**src/rtl/debug_clk_pkg.sv**
```systemverilog
// Shared definitions for the debug clock generator: mode encodings,
// per-channel FSM state type and the minimum usable divider.
package debug_clk_pkg;

  localparam logic [1:0] MODE_STOP  = 2'b00;
  localparam logic [1:0] MODE_FREE  = 2'b01;
  localparam logic [1:0] MODE_STEP  = 2'b10;
  localparam logic [1:0] MODE_BURST = 2'b11;

  // A period needs at least one high and one low cycle.
  localparam int unsigned MIN_DIVIDER = 2;

  typedef enum logic [1:0] {
    ST_IDLE = 2'd0,
    ST_HIGH = 2'd1,
    ST_LOW  = 2'd2
  } state_e;

endpackage

```
**src/rtl/debug_clk_channel.sv**
```systemverilog
// One debug clock channel: IDLE/HIGH/LOW FSM, phase counter, divider latch
// and (with DEBUG_CLK_BURST_EN defined) the burst period counter. Without
// DEBUG_CLK_BURST_EN, mode 11 behaves as STEP and burst_len is ignored.
module debug_clk_channel
  import debug_clk_pkg::*;
#(
  parameter int COUNTER_BITS = 32
) (
  input  logic                    clk,
  input  logic                    reset,
  input  logic                    trig,
  input  logic [1:0]              mode,
  input  logic [COUNTER_BITS-1:0] divider,
  input  logic [COUNTER_BITS-1:0] burst_len,
  output logic                    clk_o,
  output logic                    busy_o,
  output logic                    tick_o
);

  localparam logic [COUNTER_BITS-1:0] ONE = COUNTER_BITS'(1);

  state_e                  state_q, state_d;
  logic [COUNTER_BITS-1:0] cnt_q, cnt_d;
  logic [COUNTER_BITS-1:0] div_q, div_d;
  logic                    clk_q, clk_d;
  logic                    busy_q, busy_d;
  logic                    tick_q, tick_d;
  logic [COUNTER_BITS-1:0] new_div;
  logic                    start;
`ifdef DEBUG_CLK_BURST_EN
  logic [COUNTER_BITS-1:0] rem_q, rem_d;
`else
  logic                    unused_burst_len;
  assign unused_burst_len = ^burst_len;
`endif

  // Clamp the requested period to the minimum of one high and one low cycle.
  function automatic logic [COUNTER_BITS-1:0] eff_div(input logic [COUNTER_BITS-1:0] d);
    return (d < COUNTER_BITS'(MIN_DIVIDER)) ? COUNTER_BITS'(MIN_DIVIDER) : d;
  endfunction

  assign new_div = eff_div(divider);

  // Next-state, counter loads and registered-output values.
  always_comb begin
    state_d = state_q;
    cnt_d   = cnt_q;
    div_d   = div_q;
    start   = 1'b0;
`ifdef DEBUG_CLK_BURST_EN
    rem_d   = rem_q;
`endif
    case (state_q)
      ST_IDLE: begin
        if (mode == MODE_FREE) begin
          start = 1'b1;
`ifdef DEBUG_CLK_BURST_EN
          rem_d = '0;
`endif
        end else if (trig && mode == MODE_STEP) begin
          start = 1'b1;
`ifdef DEBUG_CLK_BURST_EN
          rem_d = ONE;
`endif
        end else if (trig && mode == MODE_BURST) begin
`ifdef DEBUG_CLK_BURST_EN
          if (burst_len != '0) begin
            start = 1'b1;
            rem_d = burst_len;
          end
`else
          start = 1'b1;
`endif
        end
      end
      ST_HIGH: begin
        if (cnt_q == '0) begin
          state_d = ST_LOW;
          cnt_d   = (div_q - (div_q >> 1)) - ONE;
        end else begin
          cnt_d = cnt_q - ONE;
        end
      end
      ST_LOW: begin
        if (cnt_q == '0) begin
          if (mode == MODE_FREE) begin
            start = 1'b1;
`ifdef DEBUG_CLK_BURST_EN
          end else if (rem_q > ONE) begin
            start = 1'b1;
            rem_d = rem_q - ONE;
`endif
          end else begin
            state_d = ST_IDLE;
          end
        end else begin
          cnt_d = cnt_q - ONE;
        end
      end
      default: state_d = ST_IDLE;
    endcase
    // A new period latches the divider so mid-period changes wait for the boundary.
    if (start) begin
      state_d = ST_HIGH;
      div_d   = new_div;
      cnt_d   = (new_div >> 1) - ONE;
    end
    if (mode == MODE_STOP) begin
      state_d = ST_IDLE;
      cnt_d   = '0;
`ifdef DEBUG_CLK_BURST_EN
      rem_d   = '0;
`endif
    end
    clk_d  = (state_d == ST_HIGH);
    busy_d = (state_d != ST_IDLE);
    tick_d = (state_d == ST_HIGH) && (state_q != ST_HIGH);
  end

  // Control state and registered outputs, cleared by reset.
  always_ff @(posedge clk) begin
    if (reset) begin
      state_q <= ST_IDLE;
      clk_q   <= 1'b0;
      busy_q  <= 1'b0;
      tick_q  <= 1'b0;
    end else begin
      state_q <= state_d;
      clk_q   <= clk_d;
      busy_q  <= busy_d;
      tick_q  <= tick_d;
    end
  end

  // Counters and divider latch; always reloaded before use, so no reset.
  always_ff @(posedge clk) begin
    cnt_q <= cnt_d;
    div_q <= div_d;
`ifdef DEBUG_CLK_BURST_EN
    rem_q <= rem_d;
`endif
  end

  assign clk_o  = clk_q;
  assign busy_o = busy_q;
  assign tick_o = tick_q;

endmodule

```
**src/rtl/debug_clk_gen.sv**
```systemverilog
// Multi-channel debug clock generator top: synchronizes and edge-detects
// the asynchronous pulse, fans the trigger out to CHANNELS channels and
// gates each registered clock with its enable.
// Optional feature macro: DEBUG_CLK_BURST_EN (multi-period BURST mode).
module debug_clk_gen
  import debug_clk_pkg::*;
#(
  parameter int CHANNELS     = 2,
  parameter int COUNTER_BITS = 32
) (
  input  logic                             clk,
  input  logic                             reset,
  input  logic [CHANNELS-1:0]              enable,
  input  logic [2*CHANNELS-1:0]            mode,
  input  logic [CHANNELS*COUNTER_BITS-1:0] divider,
  input  logic [COUNTER_BITS-1:0]          burst_len,
  input  logic                             pulse,
  output logic [CHANNELS-1:0]              clk_o,
  output logic [CHANNELS-1:0]              busy,
  output logic [CHANNELS-1:0]              tick_o
);

  // [0],[1] form the two-flop synchronizer, [2] holds the previous value.
  logic [2:0]          sync_q, sync_d;
  logic                trig;
  logic [CHANNELS-1:0] ch_clk;

  // Shift the pulse through the synchronizer chain.
  always_comb begin
    sync_d = {sync_q[1:0], pulse};
  end

  // Synchronizer register.
  always_ff @(posedge clk) begin
    if (reset) begin
      sync_q <= '0;
    end else begin
      sync_q <= sync_d;
    end
  end

  // Rising edge only; falling edges produce nothing.
  assign trig = sync_q[1] & ~sync_q[2];

  for (genvar g = 0; g < CHANNELS; g++) begin : gen_ch
    debug_clk_channel #(
      .COUNTER_BITS(COUNTER_BITS)
    ) u_ch (
      .clk      (clk),
      .reset    (reset),
      .trig     (trig),
      .mode     (mode[2*g +: 2]),
      .divider  (divider[g*COUNTER_BITS +: COUNTER_BITS]),
      .burst_len(burst_len),
      .clk_o    (ch_clk[g]),
      .busy_o   (busy[g]),
      .tick_o   (tick_o[g])
    );
  end

  // Enable only masks the output; channel timing is unaffected.
  assign clk_o = ch_clk & enable;

endmodule
```
**config.mk**
```make
export PLATFORM = asap7
export DESIGN_NAME = debug_clk_gen
export DESIGN_NICKNAME = d
export VERILOG_FILES = /design/src/rtl/debug_clk_pkg.sv /design/src/rtl/debug_clk_channel.sv /design/src/rtl/debug_clk_gen.sv
export SDC_FILE = /design/constraint.sdc
export NUM_CORES = 1
export LEC_CHECK = 0
export BUFFER_PORTS_ARGS = -buffer_cell BUFx2_ASAP7_75t_R
export CELL_PAD_IN_SITES_DETAIL_PLACEMENT = 1
export CELL_PAD_IN_SITES_GLOBAL_PLACEMENT = 2
export CORE_MARGIN = 3
export CORE_UTILIZATION = 40
export CORNER = BC
export CTS_CLUSTER_SIZE = 8
export DETAILED_ROUTE_END_ITERATION = 7
export PLACE_DENSITY_LB_ADDON = 0.1
export SYNTH_ARGS = -nofsm -noshare
export SYNTH_HDL_FRONTEND = slang
export SYNTH_HIERARCHICAL = 1
export SYNTH_MINIMUM_KEEP_SIZE = 0
export SYNTH_SLANG_ARGS = --single-unit
```
**constraint.sdc**
```tcl
# times in ps, capacitances in fF
create_clock -name clk -period 370 [get_ports clk]
set_input_delay 74 -clock clk [delete_from_list [all_inputs] [get_ports clk]]
set_output_delay 74 -clock clk [all_outputs]
set_load 1 [all_outputs]
```
==> results of run 1 <==
final cells by class:
cell class,instances,area [µm²],share of cell area
well taps,150,4.37,0.0243
multi-input cells,1064,118,0.654
clock inverters,2,0.146,0.000809
flip-flops and latches,139,40.5,0.225
repair buffers,106,8.19,0.0455
clock buffers,29,5.58,0.0310
inverters,82,3.60,0.0200
final timing paths:
check	end	slack, ps	start	cells after the start
min	sync_q[0]	22	pulse	2
max reg2reg	gen_ch[1].u_ch/cnt_q[6]	47	gen_ch[1].u_ch/cnt_q[0]	9
min reg2reg	sync_q[1]	35	sync_q[0]	1
max	gen_ch[1].u_ch/cnt_q[6]	47	gen_ch[1].u_ch/cnt_q[0]	9
metal layers:
layer | vias up | part of all wire | GRT usage
M1 | 5015 | - | -
M2 | 7577 | 0.46 | 0.195
M4 | 91 | 0.075 | 0.0249
M5 | 0 | 0.040 | 0.0259
M7 | - | 0 | 0
M3 | 585 | 0.43 | 0.134
M6 | 0 | 0 | 0
worst reg2reg max path: stages (launching register included):
cell	delay [ps]
DFFHQNx1	55
AND4x2	45
NAND3x1	16
OR5x1	40
OA21x2	50
BUFx3	42
OA21x2	18
AO32x1	23
AO21x1	16
AND2x2	14
logic make-up (layout without fill, tap and decap cells):
| family | Yosys count | in the layout | synth area share |
|---|---|---|---|
| buffers and inverters | 186 | 219 | 0.0692 |
| DFF | 139 | 139 | 0.238 |
| AOI/OAI and AO/OA | 384 | 384 | 0.246 |
| xor gates and xnor gates | 162 | 162 | 0.153 |
| and+or+nand+nor | 518 | 518 | 0.294 |
through the flow:
stage	worst slack, ps	cell area (µm²)
after floorplan	70.5	170
after global placement	27.8	174
after detailed placement	25.3	174
after CTS	48.9	180
after global routing	35.6	180
final	47.4	180
power by group through the flow:
stage | Sequential [µW] | Combinational, µW | Clock (µW)
3_5_place_dp | 954 | 1070 | 0
5_1_grt | 950 | 1120 | 691
3_3_place_gp | 952 | 1070 | 0
6_report | 939 | 1080 | 663
4_1_cts | 938 | 1080 | 672
2_1_floorplan | 856 | 1050 | 0
state kept, by name (all words and copies together), names as in the netlist:
register,cells
gen_ch.u_ch/cnt_q,64
gen_ch.u_ch/div_q,64
gen_ch.u_ch/tick_o,2
gen_ch.u_ch/busy_o,2
sync_q,3
gen_ch.u_ch/state_q,4
placed cells by master, fill, tap and decap left out, types with 6 or more instances in the layout:
| master | count |
|---|---|
| NAND3x1 | 10 |
| INVx1 | 81 |
| NAND2x1 | 64 |
| OR4x1 | 20 |
| BUFx3 | 27 |
| OAI22x1 | 10 |
| BUFx2 | 82 |
| OR5x1 | 12 |
| AND4x1 | 44 |
| OAI21x1 | 22 |
| OA21x2 | 56 |
| AND2x2 | 56 |
| DFFHQNx1 | 139 |
| OA22x2 | 8 |
| AOI21x1 | 30 |
| NOR3x1 | 8 |
| AO31x2 | 6 |
| AO21x1 | 148 |
| NOR2x1 | 68 |
| XOR2x2 | 48 |
| OA211x2 | 64 |
| AND5x1 | 32 |
| XNOR2x2 | 114 |
| OR2x2 | 40 |
| AO32x1 | 18 |
| OR3x1 | 40 |
| OR4x2 | 6 |
| BUFx10 | 16 |
| AND3x1 | 102 |
| AOI22x1 | 8 |
| AND2x4 | 6 |
==> metrics.cfg, run 1 <==
[outcome]
outcome=completed

[drt]
dr.pass1.iters=4
wl_m3_um=2010
routed_wirelength_um=4700
drcViolationCount=0
via_count=13268
m2Wirelength_um=2140
ant_nets=0
vias_per_cell=8.44
wire_per_inst_um=2.99
drt_iter0_drc=301
m4WireLength_um=353

[timing]
finalMaxSlewViolations=0
rsz0062_at_grt=false
final-setup-viol-count=0
period_needed_ps=323
fmax_ghz=3.10
finalClockSkew_ps=4.19
setup_tns_ps=0
finalHoldViolations=0
tightest_slew_ps=142
post-route-period-util=0.872
relSlewSlack=0.558
holdWs_ps=21.7

[floorplan]
die_w_um=26.6
num_rows=75
start_util=0.408
core-area_um2=417
die_h_um=26.6
die_area_um2=709
pin_count=111

[worst_setup_path]
endpoint_kind=register
path_buf_inv=1
crit_fanout=28
crit_top_cell=OA21x2
start_kind=register
cp.arrival_ps=385
critical_path.cell_chain=AND4x2 > NAND3x1 > OR5x1 > OA21x2 > BUFx3 > OA21x2 > AO32x1 > AO21x1 > AND2x2
crit_family=simple AND/OR/NAND/NOR gates
critPathRequiredTime_ps=433
cpPeakStageDelay_ps=55
critPathKind=reg2reg
slowest_stage=DFFHQNx1

[power]
p_leak_uw=0.120
combPwrFrac=0.402
p_int_uw=1800
clock_power_share=0.248
switching_power_uw=882
peakVddDrop_mv=4.59
powerDensity_nw_per_um2=14900
switching_share=0.329
seqPwrFrac=0.351
p_total_uw=2680

[clocking]
cts.htree.levels=4
cts_buffers=17
cts_setup_buffers=0
cts_resized=0
clk_pin_slew_worst_paths_ps=11
clock_path_buffers=2
cts_sinks=139
worstSkewPairLatency_ps=66
tritoncts=built
clockRootBuffer=BUFx4
holdBufCountCts=0

[grt]
grt_pass1_vias=11733
grt_use_total=0.0776
grt_pass1_wl_um=6820
overflow=0
grt_start_max_net_pins=52

[logic_synthesis]
netlist_area_um2=170
yosys-top-cells-count=AO21x1 (148), DFFHQNx1 (139), XNOR2x2 (114), AND3x1 (102), BUFx2 (88)
synth_most_common_cell=AO21x1
syn-mean-instance-area_um2=0.122
netlist.area_leader.share=0.238
syn_inst=1389
synth_top_area_cell=DFFHQNx1
ys.flop_type=DFFHQNx1
synth_cell_types=42
synth_seq_cells=139
synthTopCellsByArea=DFFHQNx1 (24%), XNOR2x2 (11%), AO21x1 (7.6%)
seq_area_frac_synth=0.238
yosys_warnings=34
syn_nets=1494
synthArstFlopShare=0

[layout]
fill_cells=2655
fin_util=0.432
layout-drive-gt1-share=0.391
syn2layout_area_growth_pct=5.96
num_antenna_cells=0
final_nets=1515
final_cells=1572

[place]
dpl.hpwl_um=3550
port_buffers=78
gp_congestion=0.585
dp_cells=1541

[min_path]
hold_path_class=in2reg

[run]
drv_cap=0

Power figures use the tool's default switching activity.
==> run 2, diff against run 1 <==
- ABC_AREA: unset -> 1
- CORE_UTILIZATION: 40 -> 36
- clock period: 370 -> 260 ps (I/O delays scaled with it)
==> run 2 against run 1 <==
Effect of this change:
- the flow now finishes with violations (setup timing)
- largest cell class unchanged
- sequential cell count unchanged
- sequential share of layout area down 7.3 points
- highest routed layer unchanged
- sequential power up 32%
- critical path depth up 3
- clock-buffer cell count down 8
- die area up 34%
- synthesized cell count up 43%
- global-route usage up 0.66 points
- maximum frequency up 22%
- clock skew up 3.8 ps
==> metrics.cfg, run 2 <==
[outcome]
outcome=finished with violations  ; was completed
violations=setup timing

[timing]
finalMaxSlewViolations=0  ; unchanged
finalHoldViolations=0  ; unchanged
finalClockSkew_ps=7.98  ; was 4.19 ps
setup_tns_ps=-40.7  ; was 0 ps
rsz0062_at_grt=true  ; was false
final-setup-viol-count=17  ; was 0
post-route-period-util=1.02  ; was 0.872
tightest_slew_ps=64.3  ; was 142 ps
fmax_ghz=3.79  ; was 3.10 GHz
period_needed_ps=264  ; was 323 ps
setup_slack_ps=-4.03  ; was 47.4 ps
relSlewSlack=0.799  ; was 0.558

[power]
p_total_uw=5560  ; was 2680 µW
p_leak_uw=0.178  ; was 0.120 µW
peakVddDrop_mv=7.05  ; was 4.59 mV
powerDensity_nw_per_um2=20800  ; was 14900 nW/µm²

[worst_setup_path]
critical_path.cell_chain=NAND2x1 > NOR3x1 > NAND2x1 > NOR2x1 > NAND2x2 > NOR2x2 > NAND2x1 > AOI21x1 > BUFx6f > BUFx3 > BUFx4 > AO21x1  ; was AND4x2 > NAND3x1 > OR5x1 > OA21x2 > BUFx3 > OA21x2 > AO32x1 > AO21x1 > AND2x2
critPathRequiredTime_ps=316  ; was 433 ps
critPathKind=reg2reg  ; unchanged
cp.arrival_ps=320  ; was 385 ps
start_kind=register  ; unchanged
endpoint_kind=register  ; unchanged
slowest_stage=DFFHQNx1  ; unchanged
crit_fanout=8  ; was 28
cpPeakStageDelay_ps=40  ; was 55 ps
crit_top_cell=NAND2x1  ; was OA21x2

[logic_synthesis]
seq_area_frac_synth=0.182  ; was 0.238
netlist.area_leader.share=0.182  ; was 0.238
synth_top_area_cell=DFFHQNx1  ; unchanged
yosys-top-cells-count=NOR2x1 (282), NAND2x1 (242), INVx1 (228), AO21x1 (186), AOI21x1 (156)  ; was AO21x1 (148), DFFHQNx1 (139), XNOR2x2 (114), AND3x1 (102), BUFx2 (88)
synth_seq_cells=139  ; unchanged
yosys_warnings=34  ; unchanged
netlist_area_um2=223  ; was 170 µm²
syn_inst=1981  ; was 1389
synthArstFlopShare=0  ; unchanged
syn_nets=2086  ; was 1494
synth_most_common_cell=NOR2x1  ; was AO21x1
synth_cell_types=36  ; was 42
ys.flop_type=DFFHQNx1  ; unchanged
syn-mean-instance-area_um2=0.112  ; was 0.122 µm²
synthTopCellsByArea=DFFHQNx1 (18%), NOR2x1 (11%), NAND2x1 (9.5%)  ; was DFFHQNx1 (24%), XNOR2x2 (11%), AO21x1 (7.6%)

[grt]
grt_pass1_wl_um=9900  ; was 6820 µm
overflow=0  ; unchanged
grt_start_max_net_pins=33  ; was 52
grt_pass1_vias=16516  ; was 11.7k
grt_use_total=0.0842  ; was 0.0776

[drt]
drt_iter0_drc=184  ; was 301
via_count=17914  ; was 13.3k
routed_wirelength_um=6830  ; was 4700 µm
wire_per_inst_um=2.71  ; was 2.99 µm
vias_per_cell=7.10  ; was 8.44
ant_nets=0  ; unchanged
drcViolationCount=0  ; unchanged
dr.pass1.iters=4  ; unchanged

[layout]
final_cells=2522  ; was 1572
fin_util=0.438  ; was 0.432
num_antenna_cells=0  ; unchanged
largestRegisters=gen_ch.u_ch/cnt_q (64), gen_ch.u_ch/div_q (64), gen_ch.u_ch/state_q (4)  ; unchanged
seqCellArea_um2=40.5  ; unchanged
final_nets=2432  ; was 1515
layout-drive-gt1-share=0.366  ; was 0.391
multi_input_area_um2=164  ; was 118 µm²
fill_cells=4210  ; was 2655
syn2layout_area_growth_pct=20.1  ; was 5.96%
final_common_cell=BUFx3  ; was AO21x1
final_cell_mix=BUFx3 (288), NOR2x1 (278), NAND2x1 (240)  ; was AO21x1 (148), DFFHQNx1 (139), XNOR2x2 (114)

[clocking]
tritoncts=built  ; unchanged
cts_buffers=17  ; unchanged
cts_sinks=139  ; unchanged
worstSkewPairLatency_ps=65  ; was 66 ps
clockRootBuffer=BUFx8  ; was BUFx4
clock_path_buffers=2  ; unchanged
clk_pin_slew_worst_paths_ps=12  ; was 11 ps
cts.htree.levels=4  ; unchanged

[floorplan]
core-area_um2=610  ; was 417 µm²
die_h_um=30.9  ; was 26.6 µm
num_rows=91  ; was 75
die_area_um2=953  ; was 709 µm²
pin_count=111  ; unchanged
start_util=0.365  ; was 0.408
die_w_um=30.9  ; was 26.6 µm

[min_path]
hold_path_class=in2reg  ; unchanged

[place]
dpl.hpwl_um=5750  ; was 3550 µm
gp_congestion=0.585  ; about the same
port_buffers=78  ; unchanged
dp_cells=2440  ; was 1541

[run]
drv_cap=0  ; unchanged

-- run 2: timing repair --
item | CTS | global route
pin swaps | 6 | 19
hold buffers | 1 | 0
endpoints found under the setup margin | 35 | 81
resized for setup | 7 | 22
hold endpoints to repair | 1 | 0
cloned | 1 | 5
setup buffers | 9 | 34
-- run 2: area by class of cell --
type                       count  share of cell area
sequential                   139               0.152
clock inverter                11             0.00589
timing repair buffer         422               0.146
multi-input combinational   1515               0.614
tap                          182              0.0198
clock buffer                  21              0.0244
inverter                     232              0.0384
-- run 2: path summary, 6_finish.rpt --
path                            cells after the start                  endpoint  slack [ps]                startpoint
worst max-delay path                               12  gen_ch[0].u_ch/div_q[27]          -4  gen_ch[0].u_ch/cnt_q[28]
worst min-delay path                                2                 sync_q[1]           5                     reset
worst max register to register                     12  gen_ch[0].u_ch/div_q[27]          -4  gen_ch[0].u_ch/cnt_q[28]
worst min register to register                      1                 sync_q[1]          34                 sync_q[0]
-- run 2: where the power goes --
part	leakage (µW)	total, µW	internal [µW]	switching (µW)
registers	0.0219	1240	1040	193
logic	0.149	3100	1500	1600
clock network	0.00753	1230	760	467
-- run 2: metal layers --
layer	GRT usage	wire length, µm	share of wire
M4	0.0255	472	0.069
M2	0.216	3240	0.47
M7	0	0	0
M3	0.151	2990	0.44
M5	0.0169	136	0.020
M6	0	0	0
-- run 2: metrics by stage --
| stage | setup WS, ps | hold slack (ps) | area, µm² |
|---|---|---|---|
| 2_1_floorplan | 6.12 | 32.4 | 223 |
| 3_3_place_gp | -21.2 | 34.1 | 253 |
| 3_5_place_dp | -21.1 | 34.2 | 253 |
| 4_1_cts | -0.530 | 0.126 | 263 |
| 5_1_grt | -11.5 | 2.99 | 267 |
| 6_report | -4.03 | 4.94 | 267 |
-- run 2: cell families after synthesis --
logic type,synth area share
AO/OA/AOI/OAI,0.269
XOR/XNOR,0.131
buffers and inverters,0.0837
flip-flops,0.182
AND/OR/NAND/NOR,0.334
-- run 2: worst max-delay path: cells and delay by family (launching register included) --
family | cells | cell delay, ps
buffers and inverters | 3 | 63
AO/OA/AOI/OAI | 2 | 31
flip-flops | 1 | 40
AND/OR/NAND/NOR | 7 | 109
==> run 3, diff against run 2 <==
- BUFFER_PORTS_ARGS: -buffer_cell BUFx2_ASAP7_75t_R -> unset
- CORE_UTILIZATION: 36 -> 37
- DONT_BUFFER_PORTS: unset -> 1
==> run 3 against run 2 <==
Effect of this change:
- clock power fell by 4%
- register-to-register slack improved by 2 ps
- utilization rose by 0.66 points
- via count fell by 1.0%
- cell area fell by 2.2%
- wire length rose by 1.0%
- combinational power barely moved
- non-clock buffer count fell by 63
- total power fell by 0.62%
- sequential cell count did not move
- critical path type unchanged
- the run still ends with setup timing unresolved
==> metrics.cfg, run 3 (synthesis results as in run 2) <==
[layout]
seqCellArea_um2=40.5  ; about the same
num_antenna_cells=0  ; unchanged
final_common_cell=NOR2x1  ; was BUFx3
largestRegisters=gen_ch.u_ch/cnt_q (64), gen_ch.u_ch/div_q (64), gen_ch.u_ch/state_q (4)  ; unchanged
final_nets=2368  ; was 2432
fin_util=0.445  ; was 0.438
fill_cells=4029  ; was 4210
multi_input_area_um2=164  ; about the same
design_area_um2=261  ; was 267 µm²
layout-drive-gt1-share=0.350  ; was 0.366
syn2layout_area_growth_pct=17.5  ; was 20.1%
final_cell_mix=NOR2x1 (275), NAND2x1 (239), BUFx3 (235)  ; was BUFx3 (288), NOR2x1 (278), NAND2x1 (240)

[drt]
m2Wirelength_um=3210  ; was 3240 µm
m4WireLength_um=515  ; was 472 µm
routed_wirelength_um=6900  ; was 6830 µm
dr.pass1.iters=4  ; unchanged
vias_per_cell=7.23  ; was 7.10
wl_m3_um=3000  ; was 2990 µm
drcViolationCount=0  ; unchanged
via_count=17728  ; was 17.9k
ant_nets=0  ; unchanged
drt_iter0_drc=197  ; was 184
wire_per_inst_um=2.81  ; was 2.71 µm

[timing]
finalHoldViolations=0  ; unchanged
rsz0062_at_grt=true  ; unchanged
finalMaxSlewViolations=0  ; unchanged
setup_tns_ps=-5.93  ; was -40.7 ps
period_needed_ps=262  ; was 264 ps
tightest_slew_ps=89.0  ; was 64.3 ps
relSlewSlack=0.722  ; was 0.799
fmax_ghz=3.82  ; was 3.79 GHz
finalClockSkew_ps=5.85  ; was 7.98 ps
post-route-period-util=1.01  ; was 1.02
final-setup-viol-count=5  ; was 17
setup_slack_ps=-1.75  ; was -4.03 ps

[floorplan]
core-area_um2=588  ; was 610 µm²
start_util=0.379  ; was 0.365
pin_count=111  ; unchanged
die_h_um=30.5  ; was 30.9 µm
die_w_um=30.5  ; was 30.9 µm
num_rows=89  ; was 91
die_area_um2=932  ; was 953 µm²

[power]
combPwrFrac=0.563  ; was 0.557
seqPwrFrac=0.225  ; was 0.222
switching_share=0.398  ; was 0.406
powerDensity_nw_per_um2=21100  ; was 20800 nW/µm²
p_total_uw=5530  ; was 5560 µW
switching_power_uw=2200  ; was 2260 µW
p_int_uw=3330  ; was 3300 µW
peakVddDrop_mv=6.49  ; was 7.05 mV
p_leak_uw=0.174  ; was 0.178 µW
clock_power_share=0.213  ; was 0.220

[worst_setup_path]
crit_fanout=24  ; was 8
cp.arrival_ps=317  ; was 320 ps
critPathRequiredTime_ps=316  ; about the same
critPathKind=reg2reg  ; unchanged
reg2reg_setup_slack_ps=-2  ; was -4 ps
start_kind=register  ; unchanged
r2r.worst_path.cells=11  ; was 12
endpoint_kind=register  ; unchanged

[place]
gp_congestion=0.595  ; was 0.585
port_buffers=0  ; was 78
pre_cts_ws_ps=-10.4  ; was -21.1 ps
dpl.hpwl_um=5650  ; was 5750 µm
placed_area_um2=243  ; was 253 µm²

[grt]
overflow=0  ; unchanged
grt_pass1_vias=16247  ; was 16.5k
grt_pass1_wl_um=9770  ; was 9900 µm
grt_use_total=0.0863  ; was 0.0842
grt_start_max_net_pins=25  ; was 33

[run]
drv_cap=0  ; unchanged

[clocking]
cts.htree.levels=4  ; unchanged
clk_pin_slew_worst_paths_ps=11  ; was 12 ps
clock_path_buffers=2  ; unchanged
cts_sinks=139  ; unchanged
worstSkewPairLatency_ps=63  ; was 65 ps
clockRootBuffer=BUFx8  ; unchanged
tritoncts=built  ; unchanged
cts_buffers=17  ; unchanged

[outcome]
outcome=finished with violations  ; unchanged
violations=setup timing  ; unchanged

[min_path]
hold_path_class=in2reg  ; unchanged
hold_depth=2  ; unchanged

run 3: changes by cell type in the layout (fill, tap and decap cells not counted), moves of 2 or more:
| cell | before | now |
|---|---|---|
| NOR2x2 | 14 | 17 |
| BUFx2 | 82 | 71 |
| NOR2x1 | 278 | 275 |
| BUFx4f | 6 | 9 |
| INVx6 | 3 | 1 |
| BUFx3 | 288 | 235 |
| BUFx12 | 1 | 3 |
run 3: final timing paths:
kind,startpoint,to
max,gen_ch[1].u_ch/cnt_q[12],gen_ch[1].u_ch/div_q[22]
min,divider[2],gen_ch[0].u_ch/div_q[2]
max reg2reg,gen_ch[1].u_ch/cnt_q[12],gen_ch[1].u_ch/div_q[22]
min reg2reg,sync_q[0],sync_q[1]
run 3: layer usage:
metal	vias up	global-route usage	share of wire
M7	-	0	0
M6	0	0	0
M5	0	0.0197	0.026
M4	77	0.0296	0.075
M3	605	0.155	0.43
M2	10120	0.216	0.47
M1	6926	-	-
run 3: power groups by stage:
stage          Sequential (µW)  Combinational [µW]  Clock (µW)
4_1_cts                   1240                3060        1200
2_1_floorplan             1200                2490           0
3_3_place_gp              1260                2980           0
6_report                  1240                3110        1180
5_1_grt                   1250                3230        1230
3_5_place_dp              1260                3000           0
run 3: area by class of cell:
class / instances / share of cell area
Clock buffer: 25 / 0.0261
Clock inverter: 6 / 0.00217
Inverter: 232 / 0.0393
Multi-Input combinational cell: 1514 / 0.628
Sequential cell: 139 / 0.155
Tap cell: 178 / 0.0199
Timing Repair Buffer: 359 / 0.130
run 3: repair_timing:
action | CTS | global route
cloned | 3 | 6
pin swaps | 10 | 28
hold endpoints to repair | 51 | 0
endpoints found under the setup margin | 57 | 105
resized for setup | 7 | 37
hold buffers | 65 | 0
setup buffers | 11 | 30
run 3: per-stage QoR:
step           std cells  hold slack, ps
5_1_grt             2453           0.443
2_1_floorplan       1981            32.4
3_3_place_gp        2307            33.7
3_5_place_dp        2307            34.1
6_report            2453            5.23
4_1_cts             2417          0.0411
run 3: worst max-delay path: stages, from the launching register on:
cell	delay, ps
DFFHQNx1	43
NAND2x1	17
NOR3x1	16
NAND2x1	17
NOR2x2	15
NAND3x1	25
OAI21x1	17
NAND2x2	17
BUFx6f	22
BUFx6f	24
NOR2x1	8
AO21x1	16
